--- src/rtl/decode_pkg.sv ---
// Shared constants and types for the instruction-decode stage.
package decode_pkg;

  localparam logic [5:0] OP_ADD  = 6'b000000;
  localparam logic [5:0] OP_ADDI = 6'b001000;
  localparam logic [5:0] OP_SUB  = 6'b000010;

  localparam logic [2:0] DEC_NOP  = 3'b000;
  localparam logic [2:0] DEC_ADD  = 3'b001;
  localparam logic [2:0] DEC_ADDI = 3'b010;
  localparam logic [2:0] DEC_SUB  = 3'b011;

  localparam int DEF_REG_AW = 5;
  localparam int DEF_IMM_W  = 16;

  // Decoded record at default widths; the top mirrors this field order at its own widths.
  typedef struct packed {
    logic [2:0]            opcode;
    logic [DEF_REG_AW-1:0] rs;
    logic [DEF_REG_AW-1:0] rt;
    logic [DEF_REG_AW-1:0] rd;
    logic [DEF_IMM_W-1:0]  immediate;
    logic                  illegal;
  } dec_rec_t;

  typedef enum logic [1:0] {
    ST_EMPTY = 2'b00,
    ST_ONE   = 2'b01,
    ST_FULL  = 2'b10
  } skid_state_t;

endpackage

--- src/rtl/decode_skid.sv ---
// Generic 2-entry valid/ready skid buffer; output data comes straight from a register.
module decode_skid
  import decode_pkg::*;
#(
  parameter int W = 8
) (
  input  logic         clk,
  input  logic         rst,
  input  logic         i_valid,
  output logic         o_ready,
  input  logic [W-1:0] i_data,
  output logic         o_valid,
  input  logic         i_ready,
  output logic [W-1:0] o_data
);

  skid_state_t  r_state;
  logic         r_out_valid;
  logic [W-1:0] r_out_data;
  logic [W-1:0] r_skid_data;
  logic         w_accept;
  logic         w_handshake;

  // Ready looks only at registered occupancy and reset, never at i_ready.
  assign o_ready     = (r_state != ST_FULL) && !rst;
  assign w_accept    = i_valid && o_ready;
  assign w_handshake = r_out_valid && i_ready;
  assign o_valid     = r_out_valid;
  assign o_data      = r_out_data;

  always_ff @(posedge clk) begin
    if (rst) begin
      r_state     <= ST_EMPTY;
      r_out_valid <= 1'b0;
      r_out_data  <= {W{1'b0}};
      r_skid_data <= {W{1'b0}};
    end else begin
      case (r_state)
        ST_EMPTY: begin
          if (w_accept) begin
            r_out_data  <= i_data;
            r_out_valid <= 1'b1;
            r_state     <= ST_ONE;
          end
        end
        ST_ONE: begin
          if (w_accept && w_handshake) begin
            r_out_data <= i_data;
          end else if (w_accept) begin
            r_skid_data <= i_data;
            r_state     <= ST_FULL;
          end else if (w_handshake) begin
            r_out_valid <= 1'b0;
            r_out_data  <= {W{1'b0}};
            r_state     <= ST_EMPTY;
          end
        end
        ST_FULL: begin
          if (w_handshake) begin
            r_out_data  <= r_skid_data;
            r_skid_data <= {W{1'b0}};
            r_state     <= ST_ONE;
          end
        end
        default: begin
          r_state     <= ST_EMPTY;
          r_out_valid <= 1'b0;
        end
      endcase
    end
  end

endmodule

--- src/rtl/decode_stage.sv ---
// Instruction-decode stage: combinational field decode into a skid buffer,
// with saturating counters of decoded and illegal instructions handed downstream.
module decode_stage
  import decode_pkg::*;
#(
  parameter int INSTR_W = 32,
  parameter int REG_AW  = 5,
  parameter int IMM_W   = 16,
  parameter int CNT_W   = 16
) (
  input  logic               clk,
  input  logic               rst,
  input  logic               in_valid,
  output logic               in_ready,
  input  logic [INSTR_W-1:0] instruction,
  output logic               out_valid,
  input  logic               out_ready,
  output logic [2:0]         opcode,
  output logic [REG_AW-1:0]  rs,
  output logic [REG_AW-1:0]  rt,
  output logic [REG_AW-1:0]  rd,
  output logic [IMM_W-1:0]   immediate,
  output logic               illegal,
  output logic [CNT_W-1:0]   decoded_cnt,
  output logic [CNT_W-1:0]   illegal_cnt
);

  typedef struct packed {
    logic [2:0]        opcode;
    logic [REG_AW-1:0] rs;
    logic [REG_AW-1:0] rt;
    logic [REG_AW-1:0] rd;
    logic [IMM_W-1:0]  immediate;
    logic              illegal;
  } rec_t;

  localparam int              REC_W   = $bits(rec_t);
  localparam logic [CNT_W-1:0] CNT_MAX = {CNT_W{1'b1}};

  logic [5:0]        w_primary;
  logic [REG_AW-1:0] w_rs_f;
  logic [REG_AW-1:0] w_rt_f;
  logic [REG_AW-1:0] w_rd_f;
  logic [IMM_W-1:0]  w_imm_f;
  rec_t              w_dec;
  rec_t              w_out;
  logic [REC_W-1:0]  w_out_bits;
  logic              w_handshake;
  logic [CNT_W-1:0]  r_decoded_cnt;
  logic [CNT_W-1:0]  r_illegal_cnt;

  assign w_primary = instruction[INSTR_W-1 -: 6];
  assign w_rs_f    = instruction[INSTR_W-7 -: REG_AW];
  assign w_rt_f    = instruction[INSTR_W-7-REG_AW -: REG_AW];
  assign w_rd_f    = instruction[IMM_W-1 -: REG_AW];
  assign w_imm_f   = instruction[IMM_W-1:0];

  // Fields an operation does not use stay zero so nothing leaks from earlier instructions.
  always_comb begin
    w_dec.opcode    = DEC_NOP;
    w_dec.rs        = {REG_AW{1'b0}};
    w_dec.rt        = {REG_AW{1'b0}};
    w_dec.rd        = {REG_AW{1'b0}};
    w_dec.immediate = {IMM_W{1'b0}};
    w_dec.illegal   = 1'b0;
    case (w_primary)
      OP_ADD: begin
        w_dec.opcode = DEC_ADD;
        w_dec.rs     = w_rs_f;
        w_dec.rt     = w_rt_f;
        w_dec.rd     = w_rd_f;
      end
      OP_ADDI: begin
        w_dec.opcode    = DEC_ADDI;
        w_dec.rs        = w_rs_f;
        w_dec.rt        = w_rt_f;
        w_dec.immediate = w_imm_f;
      end
      OP_SUB: begin
        w_dec.opcode = DEC_SUB;
        w_dec.rs     = w_rs_f;
        w_dec.rt     = w_rt_f;
        w_dec.rd     = w_rd_f;
      end
      default: begin
        w_dec.illegal = 1'b1;
      end
    endcase
  end

  decode_skid #(
    .W(REC_W)
  ) u_skid (
    .clk    (clk),
    .rst    (rst),
    .i_valid(in_valid),
    .o_ready(in_ready),
    .i_data (w_dec),
    .o_valid(out_valid),
    .i_ready(out_ready),
    .o_data (w_out_bits)
  );

  assign w_out       = rec_t'(w_out_bits);
  assign opcode      = w_out.opcode;
  assign rs          = w_out.rs;
  assign rt          = w_out.rt;
  assign rd          = w_out.rd;
  assign immediate   = w_out.immediate;
  assign illegal     = w_out.illegal;
  assign w_handshake = out_valid && out_ready;
  assign decoded_cnt = r_decoded_cnt;
  assign illegal_cnt = r_illegal_cnt;

  always_ff @(posedge clk) begin
    if (rst) begin
      r_decoded_cnt <= {CNT_W{1'b0}};
      r_illegal_cnt <= {CNT_W{1'b0}};
    end else begin
      if (w_handshake && (r_decoded_cnt != CNT_MAX)) begin
        r_decoded_cnt <= r_decoded_cnt + {{(CNT_W-1){1'b0}}, 1'b1};
      end
      if (w_handshake && w_out.illegal && (r_illegal_cnt != CNT_MAX)) begin
        r_illegal_cnt <= r_illegal_cnt + {{(CNT_W-1){1'b0}}, 1'b1};
      end
    end
  end

endmodule

--- config.mk ---
export PLATFORM = asap7
export DESIGN_NAME = decode_stage
export DESIGN_NICKNAME = d
export VERILOG_FILES = /design/src/rtl/decode_pkg.sv /design/src/rtl/decode_skid.sv /design/src/rtl/decode_stage.sv
export SDC_FILE = /design/constraint.sdc
export NUM_CORES = 1
export LEC_CHECK = 0
export ABC_AREA = 1
export BUFFER_PORTS_ARGS = -buffer_cell BUFx2_ASAP7_75t_R
export CAP_MARGIN = 20
export CORE_MARGIN = 1
export CORE_UTILIZATION = 58
export CORNER = WC
export DETAILED_ROUTE_END_ITERATION = 16
export GPL_TIMING_DRIVEN = 0
export PLACE_DENSITY = 0.88
export SYNTH_ARGS = -nofsm -noshare
export SYNTH_HDL_FRONTEND = slang
export SYNTH_SLANG_ARGS = --single-unit
--- constraint.sdc ---
# times in ps, capacitances in fF
create_clock -name clk -period 590 [get_ports clk]
set_clock_uncertainty 20 [all_clocks]
set_input_delay 88.5 -clock clk [delete_from_list [all_inputs] [get_ports clk]]
set_output_delay 88.5 -clock clk [all_outputs]
set_load 10 [all_outputs]
==> metrics.md, run 1 <==
| Metric | Value |
|---|---|
| Status | finished, final reports clean |
| Sequential share of the synthesized area | 0.323 |
| Largest voltage drop on the vdd net | 1.46 mV |
| Slew at the pin closest to its max-slew limit | between 150 and 200 ps |
| Post-layout minimum cycle time | 493 ps |
| Total via count in the routed design | 6,612 |
| Area of the multi-input gates | between 50 and 60 µm² |
| M2 wire length | about 660 µm |
| Nature of the critical path endpoint | primary output |
| Hold Crit Class | input port to register |
| Maximum Capacitance Violations | 0 |
| Crit share post-route | 0.835 |
| Global placement routability congestion | around 0.59 |
| Number of nets in the finished design | between 900 and 1,000 |
| Clock Tree Buf Depth | 2 |
| Wire length of the first global-routing pass | 2920 µm |
| CTS tree | done |
| Final-report setup violation count | 0 |
| Gate power share | 0.274 |
| Number of global-route vias before repair | approximately 6,000 |
| Port bufs | ~100 |
| Synth Flop Type | DFFHQNx1_ASAP7_75t_R |
| Die Ht | ~15 µm |
| Area inside the core boundary | approximately 160 µm² |
| Final-layout fill cell count | 847 |
| Depth of the CTS H-tree | 3 |
| Cts-stage hold buffer count | 0 |
| Critical path arrival | between 300 and 400 ps |
| # Post-CTS Setup Buffers | 0 |
| Final global-route overflow total | 0 |
| Total global routing track utilization | 0.105 |
| Crit-path max FO | 6 |
| Total number of placement rows | 46 |
| Starting density of the core | 0.593 |
| Total nets after synthesis | about 800 |
| Switching power of the nets | 134 µW |
| Number of cells produced by synthesis | about 770 |
| Sort of element at the start of the critical path | register |
| Total of flip-flops plus latches after synthesis | between 100 and 150 |
| Amount of wire on M4 after detailed routing | 182 µm |
| Post-cts repair resize count | 0 |
| Top Ports | ~110 |
| Post-Place Worst Slack | 119 ps |
| Clk slew on worst S/H paths | between 40 and 50 ps |
| Final WL | approximately 1800 µm |
| Horiz. Die Dim | approximately 15 µm |
| Amount of wire on M3 after detailed routing | about 900 µm |
| Number of vias per cell | around 6.7 |
| Share of flip-flops with an asynchronous set or reset after synthesis | 0 |
| Final-layout setup total negative slack | 0 ps |
| Netlist area before placement | around 93 µm² |
| Data required time at the worst endpoint | 482 ps |
| Share of total power in sequential cells | 0.443 |
| DR iter-0 viols | 85 |
| Yosys warning total | 1 |
| Number of buffers created by CTS | 9 |
| Instance count along the most critical hold path | 3 |
| Sequential standard cell area | around 30 µm² |
| Cell Int Power | 266 µW |
| Clock network fraction of total power | 0.283 |
| Fraction of final layout cells sized beyond drive strength 1 | 0.324 |
| Pin count of the biggest net entering global routing | 18 |
| TritonRoute pass-1 iters | 4 |
| Total leakage power | approximately 1.3 µW |
| Worst slew margin | 0.493 |
| Worst Setup Slack, final | a little under 100 ps |
| Area of the die | ~210 µm² |
| Sw Share | 0.335 |
| Worst r2r path cells | 8 |
| Average wire per standard cell | between 1.5 and 2 µm |
| CTS Root Cell | BUFx4_ASAP7_75t_R |
| Clock tree sinks | a little over 100 |
| Mean instance size in the synthesized netlist | approximately 0.12 µm² |
| Power Dens Cells | ~3800 mW/mm² |
| Number of nets still failing antenna checks after routing | 0 |
| Total count of hold-check failures in the final report | 0 |
| Layout overhead on the synthesized area | 14.2% |
| Pins Over Slew Limit | 0 |
| Fmax | between 2 and 2.5 GHz |
| Final antenna diode count | 0 |
| Number of unique standard cell types used by synthesis | 32 |
| Final routed DRC violation total | 0 |
| DP Wirelength | 1370 µm |
| Critical path start-end classification | register to primary output |
| Worst skew pair latency | 99 ps |
| Setup repair after global routing missed its margin | no |
## power by group through the flow
stage | clock network (µW) | logic, µW | registers [µW]
floorplan | 0 | 90.0 | 184
global placement | 0 | 109 | 185
detailed placement | 0 | 109 | 185
CTS | 115 | 110 | 178
global route | 119 | 114 | 178
finish | 114 | 110 | 178
## synth_stat cells (all sizes together), types with 16 or more instances
library cell / instances / share of area
NOR2: 83 / 0.079
NAND3: 22 / 0.038
AND2: 29 / 0.028
DFFHQN: 103 / 0.32
INV: 107 / 0.053
AOI21: 99 / 0.12
OAI21: 21 / 0.026
OA21: 36 / 0.040
AND3: 16 / 0.015
BUF: 44 / 0.045
NAND2: 105 / 0.12
AO21: 77 / 0.072
## through the flow
step                hold slack (ps)  utilization  std cells  area, µm²  power (µW)
floorplan                      74.5            -        767       93.0         274
global placement               76.2        0.657        961        103         294
finish                         5.86        0.677        985        106         401
global route                  0.841        0.677        985        106         411
CTS                           0.701        0.673        977        106         402
detailed placement             77.1        0.657        961        103         294
## final timing paths
| check | from | endpoint | slack (ps) |
|---|---|---|---|
| max | u_skid.r_state[0]$_SDFFE_PP0P_ | in_ready | 97 |
| min | instruction[25] | u_skid.o_data[31]$_SDFFE_PP0P_ | 6 |
| max reg2reg | u_skid.r_state[0]$_SDFFE_PP0P_ | u_skid.r_skid_data[14]$_SDFFE_PP0P_ | 102 |
| min reg2reg | u_skid.r_skid_data[16]$_SDFFE_PP0P_ | u_skid.r_skid_data[16]$_SDFFE_PP0P_ | 77 |
## flip-flops by register name, indices dropped and copies added, names as in the netlist
register	cells
u_skid.o_data	34
u_skid.r_skid_data	34
decoded_cnt	16
u_skid.o_valid	1
u_skid.r_state	2
illegal_cnt	16
## worst max-delay path, cell delays in order, from the launching register on
cell and delay [ps]:
DFFHQNx1_ASAP7_75t_R 110, INVx2_ASAP7_75t_R 38, NOR2x2_ASAP7_75t_R 38, NOR2x1_ASAP7_75t_R 32, BUFx2_ASAP7_75t_R 67
## layer usage
layer	share of wire	track usage	up-vias
M1	-	-	2686
M6	0	0	0
M2	0.37	0.239	3497
M3	0.49	0.213	357
M7	0	0	-
M4	0.10	0.0235	72
M5	0.041	0.0339	0
## area by class of cell
cell class	count	share of cell area
multi-input combinational	512	0.507
buffer	44	0.0391
tie	1	0.000412
clock buffer	12	0.0188
inverter	107	0.0461
sequential	103	0.283
tap	92	0.0253
clock inverter	4	0.00508
timing repair buffer	110	0.0755
## cells by family after synthesis
| family | share of synthesized area |
|---|---|
| AOI/OAI and AO/OA | 0.271 |
| xor gates and xnor gates | 0.0172 |
| buffers and inverters | 0.0974 |
| DFF | 0.323 |
| other | 0.000470 |
| and+or+nand+nor | 0.291 |
## cell usage in the layout, fill, tap and decap left out, drive strengths merged
cell / n
XOR2: 10
NAND2: 105
TIELO: 1
OR4: 2
AND3: 16
AOI211: 2
NOR2: 83
INV: 110
CKINVDC: 1
AOI21: 99
NOR3: 2
OR2: 1
OR3: 2
AO31: 2
AND2: 29
DFFHQN: 103
NAND3: 22
OA21: 36
AND4: 3
BUF: 166
AO21: 77
OAI21: 21
Power figures use the tool's default switching activity.
==> run 2, diff against run 1 <==
--- a/config.mk
+++ b/config.mk
@@ -5,15 +5,15 @@
 export SDC_FILE = /design/constraint.sdc
 export NUM_CORES = 1
 export LEC_CHECK = 0
-export ABC_AREA = 1
+export ABC_AREA = 0
 export BUFFER_PORTS_ARGS = -buffer_cell BUFx2_ASAP7_75t_R
 export CAP_MARGIN = 20
 export CORE_MARGIN = 1
-export CORE_UTILIZATION = 58
+export CORE_UTILIZATION = 51
 export CORNER = WC
 export DETAILED_ROUTE_END_ITERATION = 16
 export GPL_TIMING_DRIVEN = 0
-export PLACE_DENSITY = 0.88
+export PLACE_DENSITY = 0.84
 export SYNTH_ARGS = -nofsm -noshare
 export SYNTH_HDL_FRONTEND = slang
 export SYNTH_SLANG_ARGS = --single-unit
==> constraint.sdc (replaced) <==
# times in ps, capacitances in fF
create_clock -name clk -period 430 [get_ports clk]
set_clock_uncertainty 20 [all_clocks]
set_input_delay 64.5 -clock clk [delete_from_list [all_inputs] [get_ports clk]]
set_output_delay 64.5 -clock clk [all_outputs]
set_load 10 [all_outputs]
==> metrics.md, run 2 <==
| Metric | Value |
|---|---|
| Status | finished, violations left |
| Failing checks | negative setup slack |
| Critical path start-end classification | register to register |
| Number of vias per cell | 7.12 (+6.0%) |
| CTS Root Cell | BUFx4_ASAP7_75t_R |
| Data required time at the worst endpoint | 494 ps (+13 ps) |
| XOR/XNOR share of the synthesized area | 0.0127 (-0.00457) |
| Total global routing track utilization | 0.0994 (-0.00551) |
| CTS tree | done |
| Sequential share of the synthesized area | 0.396 (+0.0727) |
| Wire length of the first global-routing pass | 2570 µm (-12%) |
| DP Wirelength | 1200 µm (-13%) |
| Placed standard-cell area | 86.0 µm² (-17%) |
| Largest family of logic cells by synthesized area | compound AO/OA/AOI/OAI gates |
| Clock tree sinks | 103 (unchanged) |
| Number of buffers created by CTS | 9 (unchanged) |
| Critical path launch point | decoded_cnt[3]$_SDFFE_PP0P_ |
| Crit path max-delay cell type | DFFHQNx1_ASAP7_75t_R |
| Final routed DRC violation total | 0 (unchanged) |
| Power Dens Cells | 5320 mW/mm² (+41%) |
| Cell taking the most area after synthesis | DFFHQNx1_ASAP7_75t_R |
| Worst slew margin | 0.659 (+0.166) |
| Number of global-route vias before repair | 5,573 (-9.3%) |
| Startpoint of the lowest-slack register-to-register path | decoded_cnt[3]$_SDFFE_PP0P_ |
| Clk slew on worst S/H paths | 48 ps (about the same) |
| Total of flip-flops plus latches after synthesis | 103 (unchanged) |
| TritonRoute pass-1 iters | 4 (unchanged) |
| Area of the die | 202 µm² (-6.2%) |
| Leading cell types by total area after synthesis | DFFHQNx1_ASAP7_75t_R 40%, AOI211x1_ASAP7_75t_R 6.9%, OA222x2_ASAP7_75t_R 6.2% |
| Number of unique standard cell types used by synthesis | 31 (-3.1%) |
| Final-layout fill cell count | 688 (-19%) |
| Number of cells produced by synthesis | 583 (-24%) |
| Fmax | approximately 2.2 GHz |
| Netlist area before placement | 75.9 µm² (-18%) |
| Area fraction in compound gates after synthesis | 0.279 (+0.00747) |
| Die Ht | 14.2 µm (-3.2%) |
| Total power consumption of the routed design | 504 µW (+26%) |
| Crit-path max FO | 4 (-2) |
| Number of nets still failing antenna checks after routing | 0 (unchanged) |
| Layout overhead on the synthesized area | 24.8% |
| Delay of the slowest cell on the worst path | 90 ps (-20 ps) |
| Kind of cell adding the most delay to the critical path | simple AND/OR/NAND/NOR gates |
| Total number of placement rows | 44 (-4.3%) |
| Critical path arrival | 520 ps (+136 ps) |
| Cells along the critical path | OR5x1 -> BUFx3 -> OR4x2 -> BUFx6f -> AND3x2 -> XNOR2x2 -> AND2x2 |
| Nature of the critical path endpoint | register |
| Clock Tree Buf Depth | 2 (unchanged) |
| Top cell type's share of synthesized area | 0.396 (+0.0727) |
| DR iter-0 viols | 148 (+74%) |
| Global placement routability congestion | 0.586 (-0.32%) |
| Largest voltage drop on the vdd net | 1.81 mV (+24%) |
| Share of flip-flops with an asynchronous set or reset after synthesis | 0 (unchanged) |
| Hold Crit Class | input port to register |
| Pin count of the biggest net entering global routing | 18 (unchanged) |
| Worst skew pair latency | 100 ps (about the same) |
| Final WL | 1670 µm (-7.1%) |
| Slew at the pin closest to its max-slew limit | 109 ps (-53.1 ps) |
| Starting density of the core | 0.526 (-0.0667) |
| Depth of the CTS H-tree | 3 (unchanged) |
| Adder-cell area share of the yosys netlist | 0 (unchanged) |
| Total leakage power | 1.29 µW (-3.9%) |
| Final antenna diode count | 0 (unchanged) |
| Most used standard cells in the synthesized netlist | 103 x DFFHQNx1_ASAP7_75t_R, 103 x INVx1_ASAP7_75t_R, 50 x BUFx2_ASAP7_75t_R |
| Port bufs | 103 (+0.98%) |
| Most frequent cells in the layout | 193 x BUFx2_ASAP7_75t_R, 103 x DFFHQNx1_ASAP7_75t_R, 100 x INVx1_ASAP7_75t_R |
| Buffers & Inverters on Critical Path | 2 (unchanged) |
| Synth Flop Type | DFFHQNx1_ASAP7_75t_R |
| Number of nets in the finished design | 798 (-14%) |
| Crit share post-route | 1.06 |
| Setup repair after global routing missed its margin | yes |
| Total count of hold-check failures in the final report | 0 (unchanged) |
| Beginning of the worst hold path | instruction[15] |
| Worst Setup Slack, final | -26.3 ps (-123 ps) |
| Sort of element at the start of the critical path | register |
| Maximum Capacitance Violations | 0 (unchanged) |
| Post-synthesis simple-gate area fraction | 0.202 (-0.0888) |
| Pins Over Slew Limit | 0 (unchanged) |
| Fraction of final layout cells sized beyond drive strength 1 | 0.472 (+0.148) |
| Mean instance size in the synthesized netlist | 0.130 µm² (+7.4%) |
| Area inside the core boundary | 144 µm² (-8.0%) |
| Most frequent standard cell in the layout excluding fill and tap cells | BUFx2_ASAP7_75t_R |
| Final std cell area, no fill | 94.8 µm² (-11%) |
| Post-layout minimum cycle time | around 460 ps |
| Horiz. Die Dim | 14.2 µm (-3.2%) |
| Final-layout setup total negative slack | -155 ps (-155 ps) |
| Final-report setup violation count | 22 (+22) |
| Top Ports | 105 (unchanged) |
| Final global-route overflow total | 0 (unchanged) |
| Yosys warning total | 1 (unchanged) |
| Total nets after synthesis | 619 (-23%) |
| Total via count in the routed design | 6,085 (-8.0%) |
| Average wire per standard cell | 1.95 µm (+7.0%) |
run 2: cell count changes after synthesis, sizes merged, moves of 15 or more:
cell	delta
NAND2	-71
OR4	+15
OA21	-25
AOI211	+28
OA211	+18
OR3	+15
AO21	-62
OR2	+30
NAND3	-21
NOR2	-70
OA222	+27
AOI21	-66
run 2: metal layers:
| layer | share of wire | wire length, µm | global-route usage |
|---|---|---|---|
| M4 | 0.11 | 186 | 0.0245 |
| M2 | 0.36 | 602 | 0.218 |
| M7 | 0 | 0 | 0 |
| M6 | 0 | 0 | 0 |
| M5 | 0.046 | 76 | 0.0408 |
| M3 | 0.48 | 803 | 0.201 |
run 2: repair_timing:
action,CTS,global route
setup buffers,20,20
hold buffers,27,10
hold endpoints to repair,26,10
pin swaps,19,16
setup endpoints to repair,87,81
cloned,0,1
gates resized for setup,30,23
run 2: stage by stage:
stage                     hold slack (ps)   util  worst slack [ps]  instances
after floorplan                      58.3      -             -55.8        583
after global placement               63.8  0.596             -71.3        774
after detailed placement             64.2  0.596             -73.7        774
after CTS                           0.499  0.640             -26.7        830
after global routing                0.432  0.656             -31.4        855
final                                5.26  0.656             -26.3        855
run 2: worst min-delay path, stage by stage:
cell and delay [ps]:
BUFx2_ASAP7_75t_R 23, BUFx2_ASAP7_75t_R 31, NAND2x1_ASAP7_75t_R 20, AOI21x1_ASAP7_75t_R 14
run 2: layout make-up:
class	count	area [µm²]	area share
well taps	88	2.57	0.0271
flip-flops and latches	103	30.0	0.317
multi-input cells	325	38.0	0.401
repair buffers	179	13.6	0.143
clock buffers	13	2.07	0.0218
tie cells	1	0.0437	0.000462
plain buffers	40	3.57	0.0377
inverters	103	4.62	0.0488
clock inverters	3	0.321	0.00339
run 2: worst paths after layout:
kind	to	slack [ps]	depth (start not counted)
max	decoded_cnt[1]$_SDFFE_PP0P_	-26	7
min	u_skid.r_skid_data[16]$_SDFFE_PP0P_	5	4
max reg2reg	decoded_cnt[1]$_SDFFE_PP0P_	-26	7
min reg2reg	decoded_cnt[15]$_SDFFE_PP0P_	63	1
run 2: cells by family (layout without fill, tap and decap cells):
group,Yosys count,after routing
DFF,103,103
AOI/OAI and AO/OA,154,155
and+or+nand+nor,164,164
xor gates and xnor gates,6,6
buffers and inverters,155,338
other,1,1
run 2: power breakdown:
| group | switching [µW] | internal, µW | total (µW) |
|---|---|---|---|
| sequential | 5.32 | 234 | 240 |
| combinational | 67.6 | 39.3 | 108 |
| clock | 77.2 | 79.3 | 157 |
